**config.mk**
```make
export PLATFORM = asap7
export DESIGN_NAME = program_counter_ras
export DESIGN_NICKNAME = d
export VERILOG_FILES = /design/src/rtl/program_counter_ras.sv
export SDC_FILE = /design/constraint.sdc
export NUM_CORES = 1
export LEC_CHECK = 0
export BUFFER_PORTS_ARGS = -buffer_cell BUFx2_ASAP7_75t_R
export CORE_MARGIN = 1.5
export CORE_UTILIZATION = 40
export CORNER = BC
export CTS_CLUSTER_SIZE = 8
export DETAILED_ROUTE_END_ITERATION = 10
export PLACE_DENSITY_LB_ADDON = 0.1
export SETUP_SLACK_MARGIN = 50.0
export SYNTH_ARGS = -nofsm -noshare
export SYNTH_HDL_FRONTEND = slang
export SYNTH_SLANG_ARGS = --single-unit
export TNS_END_PERCENT = 10
```
**constraint.sdc**
```tcl
# times in ps, capacitances in fF
create_clock -name clk -period 290 [get_ports clk]
set_input_delay 29 -clock clk [delete_from_list [all_inputs] [get_ports clk]]
set_output_delay 29 -clock clk [all_outputs]
set_load 5 [all_outputs]
```
**src/rtl/program_counter_ras.sv**
```systemverilog
// Fetch-side program counter with priority redirect (trap/ret/call/jump/branch)
// and a circular return-address stack that keeps the newest RAS_DEPTH entries.
module program_counter_ras #(
   parameter int unsigned PC_WIDTH     = 16,
   parameter logic [31:0] RESET_VECTOR = 32'h0000_0000,
   parameter logic [31:0] TRAP_VECTOR  = 32'h0000_00F0,
   parameter int unsigned RAS_DEPTH    = 4
) (
   input  logic                             clk,
   input  logic                             rst,
   input  logic                             run,
   input  logic                             trap,
   input  logic                             ret,
   input  logic                             call,
   input  logic                             jump,
   input  logic [PC_WIDTH-1:0]              jump_address,
   input  logic                             branch,
   input  logic [PC_WIDTH-1:0]              branch_offset,
   output logic [PC_WIDTH-1:0]              pc,
   output logic [$clog2(RAS_DEPTH):0]       ras_count,
   output logic                             ras_overflow,
   output logic                             ras_underflow
);

   localparam int unsigned PTR_W = $clog2(RAS_DEPTH);
   localparam int unsigned CNT_W = PTR_W + 1;

   localparam logic [PC_WIDTH-1:0] PC_RESET = PC_WIDTH'(RESET_VECTOR);
   localparam logic [PC_WIDTH-1:0] PC_TRAP  = PC_WIDTH'(TRAP_VECTOR);
   localparam logic [CNT_W-1:0]    CNT_FULL = CNT_W'(RAS_DEPTH);

   typedef enum logic [2:0] {
      ACT_INC,
      ACT_TRAP,
      ACT_RET,
      ACT_CALL,
      ACT_JUMP,
      ACT_BRANCH
   } action_e;

   action_e                 action;
   logic [PC_WIDTH-1:0]     ras_mem [RAS_DEPTH];
   logic [PTR_W-1:0]        ras_ptr;

   logic [PC_WIDTH-1:0]     pc_inc;
   logic [PC_WIDTH-1:0]     pc_branch;
   logic                    ras_full;
   logic                    ras_empty;

   logic [PC_WIDTH-1:0]     pc_nxt;
   logic [PTR_W-1:0]        ptr_nxt;
   logic [CNT_W-1:0]        cnt_nxt;
   logic                    ovf_nxt;
   logic                    udf_nxt;
   logic                    push_en;

   assign pc_inc    = PC_WIDTH'(pc + PC_WIDTH'(1));
   assign pc_branch = PC_WIDTH'(pc + branch_offset);
   assign ras_full  = (ras_count == CNT_FULL);
   assign ras_empty = (ras_count == CNT_W'(0));

   // Fixed-priority selection; lower-priority requests are fully suppressed
   always_comb begin
      action = ACT_INC;
      if (trap) begin
         action = ACT_TRAP;
      end else if (ret) begin
         action = ACT_RET;
      end else if (call) begin
         action = ACT_CALL;
      end else if (jump) begin
         action = ACT_JUMP;
      end else if (branch) begin
         action = ACT_BRANCH;
      end
   end

   // Next-state for pc, stack pointer, count and sticky flags
   always_comb begin
      pc_nxt  = pc;
      ptr_nxt = ras_ptr;
      cnt_nxt = ras_count;
      ovf_nxt = ras_overflow;
      udf_nxt = ras_underflow;
      push_en = 1'b0;
      if (run) begin
         unique case (action)
            ACT_TRAP: begin
               pc_nxt = PC_TRAP;
            end
            ACT_RET: begin
               if (ras_empty) begin
                  pc_nxt  = pc_inc;
                  udf_nxt = 1'b1;
               end else begin
                  pc_nxt  = ras_mem[ras_ptr];
                  ptr_nxt = PTR_W'(ras_ptr - PTR_W'(1));
                  cnt_nxt = CNT_W'(ras_count - CNT_W'(1));
               end
            end
            ACT_CALL: begin
               // When full, pointer+1 lands on the oldest entry and overwrites it
               pc_nxt  = jump_address;
               push_en = 1'b1;
               ptr_nxt = PTR_W'(ras_ptr + PTR_W'(1));
               if (ras_full) begin
                  ovf_nxt = 1'b1;
               end else begin
                  cnt_nxt = CNT_W'(ras_count + CNT_W'(1));
               end
            end
            ACT_JUMP: begin
               pc_nxt = jump_address;
            end
            ACT_BRANCH: begin
               pc_nxt = pc_branch;
            end
            default: begin
               pc_nxt = pc_inc;
            end
         endcase
      end
   end

   // Architectural state
   always_ff @(posedge clk) begin
      if (rst) begin
         pc            <= PC_RESET;
         ras_ptr       <= '0;
         ras_count     <= '0;
         ras_overflow  <= 1'b0;
         ras_underflow <= 1'b0;
      end else begin
         pc            <= pc_nxt;
         ras_ptr       <= ptr_nxt;
         ras_count     <= cnt_nxt;
         ras_overflow  <= ovf_nxt;
         ras_underflow <= udf_nxt;
      end
   end

   // Stack storage carries no reset; entries beyond ras_count are never read
   always_ff @(posedge clk) begin
      if (!rst && push_en) begin
         ras_mem[ptr_nxt] <= pc_inc;
      end
   end

endmodule

```
==> impl_metrics.tcl, run 1 <==
set metrics [dict create \
    result_of_the_run "completed" \
    detail_route.wl_per_cell_um 2.37 \
    switching_share_pct 29.8 \
    max_cap_viol_count 0 \
    setup_viol 0 \
    synth.top_cells.by_area "DFFHQNx1_ASAP7_75t_R (31%), AO21x1_ASAP7_75t_R (8.3%), NAND2x1_ASAP7_75t_R (6.2%)" \
    first_iter_violations 115 \
    finalCritPeriodShare_pct 88.6 \
    synth_top_flop_cell "DFFHQNx1_ASAP7_75t_R" \
    reg2reg_to "pc[13]" \
    combPwrFrac_pct 30.6 \
    route.detailed.drc 0 \
    place.gp.congestion 0.556 \
    yosysWarningCount 1 \
    insertion_delay_ps 50 \
    p_per_cell_area_mw_per_mm2 16200 \
    vias 6217 \
    syn_nets 694 \
    worst_ep_arrival_time_ps 305 \
    diodes 0 \
    cts_sinks 87 \
    timing.critical_path.cells "OR5x1 -> OR5x1 -> OR4x2 -> OR3x1 -> AND2x4 -> OA21x2 -> AO21x1 -> OA211x2" \
    clock_buffer_count_from_cts 9 \
    finalWorstPathRequiredPeriod_ps 257 \
    postSynth.asyncResetShare_pct 0 \
    register_area_um2 25.4 \
    share_clk_of_total_power_pct 25.5 \
    netSwitchingPower_mw 0.441 \
    power.static_leakage_nw 62.4 \
    cts_tree "done" \
    sequentialPowerShare_pct 43.9 \
    tightestPinTransition_ps 90.6 \
    first_global_vias 5642 \
    r2r_cells 8 \
    most_numerous_cell_in_the_yosys_netlist "DFFHQNx1_ASAP7_75t_R" \
    wire_length_reported_by_the_detailed_router_um 1970 \
    wire_length_of_the_first_global_routing_pass_um 3030 \
    timing.fmax_ghz 3.89 \
    clock_skew_ps 4.04 \
    placement_rows 52 \
    synth_top_area_cell "DFFHQNx1_ASAP7_75t_R" \
    port_buffers 60 \
    num-nets-final 766 \
    slowest_stage_cell_cp "DFFHQNx1_ASAP7_75t_R" \
    reg2reg_slack_ps 33 \
    netlist_area_um2 80.6 \
    chipHeight_um 17.2 \
    clkSlewWorstSetupHoldPaths_ps 22 \
    ys_seq_elements 87 \
    setup_tns_ps 0 \
    final_hold_viol_count 0 \
    fp.dieW_um 17.2 \
    synth-seq-area-share_pct 31.5 \
    placement.cell_area_um2 86.8 \
    post_synth_most_frequent_cells "DFFHQNx1_ASAP7_75t_R (87), AO21x1_ASAP7_75t_R (76), INVx1_ASAP7_75t_R (60)" \
    avgViaCountPerCell 7.45 \
    grt_max_degree 35 \
    setup_repair_after_global_routing_missed_its_margin "yes" \
    holdCritPathClass "in2reg" \
    endpoint_kind "flop" \
    post-synth-top-area-fraction_pct 31.5 \
    startpoint_type "flop" \
    layout-area-overhead-vs-synth_pct 13.8 \
    htreeDepth 3 \
    report.final.slew_viol_count 0 \
    track_usage_pct 7.96 \
    firstDrtPassIters 4 \
    detail-route-antenna-nets 0 \
    power.ir.vdd_worst_uv 5080 \
    critPathMaxFanout 6 \
    finish.instance_area_um2 91.6 \
    cpPeakStageDelay_ps 41 \
    synth_area_per_cell_um2 0.123 \
    gr-total-overflow 0 \
    r2r_start "pc[4]" \
    synthDistinctLibCells 35 \
    critPathLaunch "pc[4]" \
    multi_input_gate_area_um2 50.2 \
    clock_tree.buffer_depth 2 \
    p_int_mw 1.04 \
    cts_root_buffer "BUFx4_ASAP7_75t_R" \
    setup.worst_path.class "reg2reg" \
    post_route_cells_drive_above_1_share_pct 43.7 \
    crit_path_frequent_cell "OR5x1_ASAP7_75t_R" \
    io_pins 61 \
    filler_cell_count 1090 \
    initial_core_util_pct 40.6 \
    max-slew-margin-rel_pct 71.7 \
    post-route-util_pct 46.1 \
    area_enclosed_by_the_die_boundary_um2 296 \
    hpwl_um 1460 \
    crit_end "pc[13]" \
    synth_cells 653 \
    fp.coreArea_um2 199 \
    cp.required_ps 339 \
]
-- per-stage QoR --
stage                     total power [mW]  cells  setup WS [ps]  hold slack (ps)
final                                 1.48    834           33.2             7.89
after global routing                  1.52    834           28.6             6.91
after CTS                             1.48    830           31.8             6.49
after detailed placement              1.11    795           12.6             43.8
after global placement                1.11    795           16.9             44.0
after floorplan                       1.04    653           15.0             43.0
-- cell usage in the layout (no fill, tap or decap), types with 2 or more instances in the layout --
master and instances:
AND2x2_ASAP7_75t_R 36, AND2x4_ASAP7_75t_R 2, AND3x1_ASAP7_75t_R 13, AND4x1_ASAP7_75t_R 5, AND5x1_ASAP7_75t_R 3, AO211x2_ASAP7_75t_R 2, AO21x1_ASAP7_75t_R 76, AO221x1_ASAP7_75t_R 23
AO22x1_ASAP7_75t_R 2, AO32x1_ASAP7_75t_R 4, AOI211x1_ASAP7_75t_R 5, AOI21x1_ASAP7_75t_R 4, AOI22x1_ASAP7_75t_R 2, BUFx2_ASAP7_75t_R 62, BUFx24_ASAP7_75t_R 2, BUFx3_ASAP7_75t_R 36
BUFx4_ASAP7_75t_R 9, DFFHQNx1_ASAP7_75t_R 84, DFFHQNx2_ASAP7_75t_R 3, INVx1_ASAP7_75t_R 58, INVx2_ASAP7_75t_R 2, MAJx2_ASAP7_75t_R 9, NAND2x1_ASAP7_75t_R 57, NAND3x1_ASAP7_75t_R 2
NOR2x1_ASAP7_75t_R 29, OA211x2_ASAP7_75t_R 37, OA21x2_ASAP7_75t_R 45, OAI21x1_ASAP7_75t_R 20, OR2x2_ASAP7_75t_R 26, OR3x1_ASAP7_75t_R 14, OR4x1_ASAP7_75t_R 4, OR5x1_ASAP7_75t_R 4
XNOR2x2_ASAP7_75t_R 29, XOR2x2_ASAP7_75t_R 7
-- power groups by stage --
stage / logic, mW / registers, mW / clock network (mW)
finish: 0.454 / 0.650 / 0.377
global route: 0.474 / 0.656 / 0.393
CTS: 0.453 / 0.651 / 0.380
detailed placement: 0.439 / 0.670 / 0
global placement: 0.438 / 0.669 / 0
floorplan: 0.382 / 0.662 / 0
-- registers in the layout, summed over array words and instances (netlist names) --
register / flops
pc: 16
ras_count: 3
ras_mem: 64
ras_overflow: 1
ras_ptr: 2
ras_underflow: 1
-- routing by layer --
metal	global-route usage, %	up-vias	wire, um
M7	0	-	0
M6	0	0	0
M5	1.92	0	53
M4	1.58	50	113
M3	16.1	283	962
M2	18.9	3464	843
M1	-	2420	-
-- final cells by class --
class / count / share of cell area [%]
multi-input cells: 469 / 54.8
flip-flops and latches: 87 / 27.7
repair buffers: 98 / 8.45
well taps: 104 / 3.31
inverters: 60 / 2.90
clock buffers: 13 / 2.29
clock inverters: 3 / 0.557
-- kinds of logic after synthesis --
logic type,Yosys count,share of synthesized area [%]
compound gates,223,30.4
simple gates,199,22.4
buf+inv,98,6.82
flops,87,31.5
xor+xnor,36,7.17
fa+ha+maj,10,1.72
-- worst max-delay path, delay by kind of cell, from the launching register on --
family | cells | cell delay, ps
and+or+nand+nor | 5 | 156
AOI/OAI and AO/OA | 3 | 57
DFF | 1 | 41
-- how the worst min path moves through the flow --
stage | cells after the start | to | slack (ps) | start
floorplan | 2 | ras_mem[2][0] | 43 | ras_mem[2][0]
global placement | 2 | ras_mem[2][0] | 44 | ras_mem[2][0]
detailed placement | 2 | ras_mem[2][11] | 44 | ras_mem[2][11]
CTS | 3 | pc[9] | 6 | rst
global route | 2 | pc[6] | 7 | run
finish | 3 | pc[9] | 8 | rst
-- repair_timing --
action                                  4_1_cts  5_1_grt
endpoints found under the setup margin       69       69
gates cloned                                  1        0
hold buffers                                  1        0
setup buffers                                17        4
gates resized for setup                       7        1
pin swaps                                     9        3
hold endpoints to repair                      2        0
(Power assumes the default switching activity.)
==> run 2: changes to the inputs <==
--- a/config.mk
+++ b/config.mk
@@ -6,7 +6,7 @@
 export NUM_CORES = 1
 export LEC_CHECK = 0
 export BUFFER_PORTS_ARGS = -buffer_cell BUFx2_ASAP7_75t_R
-export CORE_MARGIN = 1.5
+export CAP_MARGIN = 40
 export CORE_UTILIZATION = 40
 export CORNER = BC
 export CTS_CLUSTER_SIZE = 8
==> impl_metrics.tcl, run 2 (synthesis gave the netlist of run 1 again) <==
set metrics [dict create \
    clock_buffer_count_from_cts 9 \
    holdCritPathClass "in2reg" \
    port_buffers 60 \
    layout-area-overhead-vs-synth_pct 14.0 \
    detail-route-antenna-nets 0 \
    num-nets-final 766 \
    fp.dieW_um 16.2 \
    first_global_vias 5602 \
    fin_total_pwr_mw 1.48 \
    io_pins 61 \
    cts_sinks 87 \
    initial_core_util_pct 40.6 \
    grt_max_degree 37 \
    flip_flop_count_of_the_largest_register_after_layout 64 \
    detail_route.wl_per_cell_um 2.31 \
    result_of_the_run "completed" \
    firstDrtPassIters 4 \
    endpoint_kind "flop" \
    insertion_delay_ps 51 \
    diodes 0 \
    layout_commonest_cell "DFFHQNx1_ASAP7_75t_R" \
    final_cell_mix "DFFHQNx1_ASAP7_75t_R (86), AO21x1_ASAP7_75t_R (75), BUFx2_ASAP7_75t_R (62), INVx1_ASAP7_75t_R (57), NAND2x1_ASAP7_75t_R (56)" \
    post-route-util_pct 46.2 \
    finalCritPeriodShare_pct 87.2 \
    maxUsedRoutingLayer "M5" \
    startpoint_type "flop" \
    post_route_cells_drive_above_1_share_pct 43.8 \
    reg_top3 "ras_mem: 64 flops, pc: 16 flops, ras_count: 3 flops" \
    cts_tree "done" \
    vias 6200 \
    cp.required_ps 339 \
    avgViaCountPerCell 7.43 \
    largest_register "ras_mem" \
    wl_m3_um 935 \
    setup_viol 0 \
    critPathMaxFanout 6 \
    setup_repair_after_global_routing_missed_its_margin "yes" \
    first_iter_violations 127 \
    place.gp.congestion 0.580 \
    report.final.slew_viol_count 0 \
    wire_length_of_the_first_global_routing_pass_um 2940 \
    placed_cells_incl_taps 798 \
    hpwl_um 1430 \
    final-instance-count-excl-fill 834 \
    fp.coreArea_um2 199 \
    htreeDepth 3 \
    cts_root_buffer "BUFx4_ASAP7_75t_R" \
    clock_skew_ps 4.92 \
    gr-total-overflow 0 \
    final_hold_viol_count 0 \
    worst_ep_arrival_time_ps 302 \
    wire_length_reported_by_the_detailed_router_um 1920 \
    routedLengthm2_um 821 \
    route.detailed.drc 0 \
    setup.worst_path.class "reg2reg" \
    track_usage_pct 8.83 \
    setup_tns_ps 0 \
    timing.fmax_ghz 3.95 \
    clock_tree.buffer_depth 2 \
    max-slew-margin-rel_pct 69.9 \
    power.static_leakage_nw 62.7 \
    placement_rows 52 \
    clkSlewWorstSetupHoldPaths_ps 21 \
    chipHeight_um 16.2 \
    tightestPinTransition_ps 96.4 \
    finalWorstPathRequiredPeriod_ps 253 \
    power.ir.vdd_worst_uv 3690 \
    filler_cell_count 1059 \
    area_enclosed_by_the_die_boundary_um2 262 \
    wl_m4_um 121 \
    max_cap_viol_count 0 \
    p_per_cell_area_mw_per_mm2 16200 \
]
run 2: cell types whose count changed in the layout (fill, tap and decap cells not counted), moves of 2 or more:
cell | before | now
BUFx6f_ASAP7_75t_R | 1 | 3
DFFHQNx1_ASAP7_75t_R | 84 | 86
BUFx3_ASAP7_75t_R | 36 | 34
DFFHQNx2_ASAP7_75t_R | 3 | 1
run 2: path summary, 6_finish.rpt:
path / start / end / slack (ps) / cells past startpoint
worst max-delay path: pc[0] / pc[13] / 37 / 8
worst min-delay path: rst / pc[9] / 9 / 3
worst max register to register: pc[0] / pc[13] / 37 / 8
worst min register to register: ras_mem[2][11] / ras_mem[2][11] / 44 / 2
run 2: timing repair:
action                                  4_1_cts  5_1_grt
pin swaps                                    11        8
hold buffers                                  1        0
resized for setup                             7        5
gates cloned                                  0        1
endpoints found under the setup margin       56       65
endpoints found under the hold margin         2        0
setup buffers                                15        3
run 2: cell type report:
class,instances,area [um^2],share of cell area [%]
Inverter,60,2.70,2.94
Clock inverter,3,0.496,0.540
Sequential cell,87,25.4,27.6
Timing Repair Buffer,99,7.93,8.63
Clock buffer,13,2.14,2.33
Multi-Input combinational cell,468,50.2,54.6
Tap cell,104,3.03,3.30
run 2: through the flow:
stage	hold slack (ps)	instance area [um^2]	worst slack, ps
finish	8.75	91.9	37.1
global route	5.91	91.9	32.8
floorplan	43.0	80.9	15.0
detailed placement	43.8	87.2	14.3
global placement	43.8	87.2	17.0
CTS	7.08	91.4	34.6
run 2: worst max-delay path, stage by stage, from the launching register on:
cell	delay, ps
DFFHQNx1_ASAP7_75t_R	45
OR5x1_ASAP7_75t_R	34
OR5x1_ASAP7_75t_R	31
OR4x2_ASAP7_75t_R	40
OR3x1_ASAP7_75t_R	28
AND2x4_ASAP7_75t_R	17
OA21x2_ASAP7_75t_R	16
AO21x1_ASAP7_75t_R	15
OA211x2_ASAP7_75t_R	25
run 2: where the power goes:
part	leakage [nW]	switching [mW]	total (mW)	internal, mW
sequential	13.2	0.0655	0.650	0.584
combinational	47.3	0.199	0.455	0.255
clock	2.14	0.175	0.380	0.205
run 2: per-layer routing:
layer	GRT usage, %	up-vias
M5	2.02	0
M1	-	2419
M7	0	-
M3	17.4	283
M6	0	0
M2	21.6	3451
M4	1.90	47
==> run 3: changes to the inputs <==
--- a/config.mk
+++ b/config.mk
@@ -7,7 +7,7 @@
 export LEC_CHECK = 0
 export BUFFER_PORTS_ARGS = -buffer_cell BUFx2_ASAP7_75t_R
 export CAP_MARGIN = 40
-export CORE_UTILIZATION = 40
+export CORE_UTILIZATION = 31
 export CORNER = BC
 export CTS_CLUSTER_SIZE = 8
 export DETAILED_ROUTE_END_ITERATION = 10
==> impl_metrics.tcl, run 3 (synthesis gave the netlist of run 1 again) <==
set metrics [dict create \
    track_usage_pct 7.64 \
    setup_viol 0 \
    wire_length_of_the_first_global_routing_pass_um 3110 \
    power.static_leakage_nw 63.1 \
    fp.dieW_um 18.1 \
    insertion_delay_ps 51 \
    placement.cell_area_um2 87.6 \
    cp.required_ps 340 \
    area_enclosed_by_the_die_boundary_um2 328 \
    p_per_cell_area_mw_per_mm2 16000 \
    setup.worst_path.class "reg2reg" \
    post-route-util_pct 36.2 \
    post_route_cells_drive_above_1_share_pct 43.8 \
    timing.critical_path.cells "OR5x1 -> OR5x1 -> OR4x2 -> OR3x1 -> AND2x4 -> OA21x2 -> AO21x1 -> OA211x2" \
    cpPeakStageDelay_ps 48 \
    chipHeight_um 18.1 \
    filler_cell_count 1274 \
    clock_tree.buffer_depth 2 \
    finalWorstPathRequiredPeriod_ps 255 \
    fp.coreArea_um2 256 \
    timing.fmax_ghz 3.92 \
    num-nets-final 771 \
    hpwl_um 1540 \
    detail-route-antenna-nets 0 \
    grt_max_degree 45 \
    place.gp.congestion 0.553 \
    worst_ep_arrival_time_ps 305 \
    finalCritPeriodShare_pct 88.0 \
    avgViaCountPerCell 7.29 \
    placement.setup.worst_slack_ps 14.6 \
    largest_register "ras_mem" \
    cts_tree "done" \
    slowest_stage_cell_cp "DFFHQNx1_ASAP7_75t_R" \
    diodes 0 \
    endpoint_kind "flop" \
    vias 6216 \
    final_hold_viol_count 0 \
    port_buffers 60 \
    max-slew-margin-rel_pct 71.1 \
    io_pins 61 \
    cts_root_buffer "BUFx4_ASAP7_75t_R" \
    first_global_vias 5627 \
    cts_sinks 87 \
    route.detailed.drc 0 \
    firstDrtPassIters 4 \
    htreeDepth 3 \
    final_cell_mix "DFFHQNx1_ASAP7_75t_R (86), AO21x1_ASAP7_75t_R (75), BUFx2_ASAP7_75t_R (62), INVx1_ASAP7_75t_R (57), NAND2x1_ASAP7_75t_R (57)" \
    initial_core_util_pct 31.4 \
    max_cap_viol_count 0 \
    layout-area-overhead-vs-synth_pct 15.1 \
    layout_commonest_cell "DFFHQNx1_ASAP7_75t_R" \
    report.final.slew_viol_count 0 \
    first_iter_violations 171 \
    detail_route.wl_per_cell_um 2.42 \
    setup_tns_ps 0 \
    wire_length_reported_by_the_detailed_router_um 2070 \
    reg_top3 "ras_mem: 64 flops, pc: 16 flops, ras_count: 3 flops" \
    final_critical_path_setup_slack_ps 34.9 \
    placement_rows 59 \
    result_of_the_run "completed" \
    fin_total_pwr_mw 1.48 \
    finish.instance_area_um2 92.7 \
    holdCritPathClass "in2reg" \
    critPathMaxFanout 6 \
    gr-total-overflow 0 \
    crit_path_frequent_cell "OR5x1_ASAP7_75t_R" \
    clock_skew_ps 4.19 \
    clock_buffer_count_from_cts 9 \
    flip_flop_count_of_the_largest_register_after_layout 64 \
    tightestPinTransition_ps 92.6 \
    startpoint_type "flop" \
    power.ir.vdd_worst_uv 3360 \
    setup_repair_after_global_routing_missed_its_margin "yes" \
    clkSlewWorstSetupHoldPaths_ps 23 \
]
## run 3: worst max-delay path, delay by kind of cell, from the launching register on
family | cells | cell delay [ps]
AND/OR/NAND/NOR | 5 | 150
flip-flops | 1 | 48
AO/OA/AOI/OAI | 3 | 56
## run 3: repair_timing
item | 4_1_cts | 5_1_grt
gates cloned | 0 | 0
endpoints found under the setup margin | 58 | 72
gates resized for setup | 3 | 6
endpoints found under the hold margin | 2 | 0
hold buffers | 1 | 0
setup buffers | 12 | 11
pin swaps | 7 | 3
## run 3: per-stage QoR
step / hold slack [ps] / std cells
2_1_floorplan: 43.0 / 653
3_3_place_gp: 43.7 / 813
3_5_place_dp: 43.7 / 813
4_1_cts: 5.54 / 842
5_1_grt: 5.73 / 853
6_report: 7.54 / 853
## run 3: cell type report
type                            instances  area [um^2]  share of cell area [%]
Clock inverter                          4        0.889                   0.959
Inverter                               60         2.67                    2.88
Sequential cell                        87         25.4                    27.4
Timing Repair Buffer                  104         8.47                    9.14
Tap cell                              118         3.44                    3.71
Clock buffer                           12         1.87                    2.01
Multi-Input combinational cell        468         50.0                    53.9
## run 3: path summary, 6_finish.rpt
check	from	end	slack, ps	cells past startpoint
worst max-delay path	pc[0]	pc[13]	35	8
worst min-delay path	run	pc[6]	8	2
worst max register to register	pc[0]	pc[13]	35	8
worst min register to register	ras_mem[2][3]	ras_mem[2][3]	44	2
## run 3: per-layer routing
layer  part of all wire (%)  global-route usage, %  wire length [um]
M2                       43                   18.2               890
M3                       49                   15.5              1010
M6                        0                      0                 0
M5                      2.3                   1.71                47
M7                        0                      0                 0
M4                      5.7                   1.69               118
## run 3: report_power, final
group	switching (mW)	leakage, nW	internal (mW)	total, mW
Clock	0.188	2.03	0.184	0.372
Combinational	0.202	47.8	0.256	0.458
Sequential	0.0648	13.2	0.584	0.649
Total	0.455	63.1	1.02	1.48
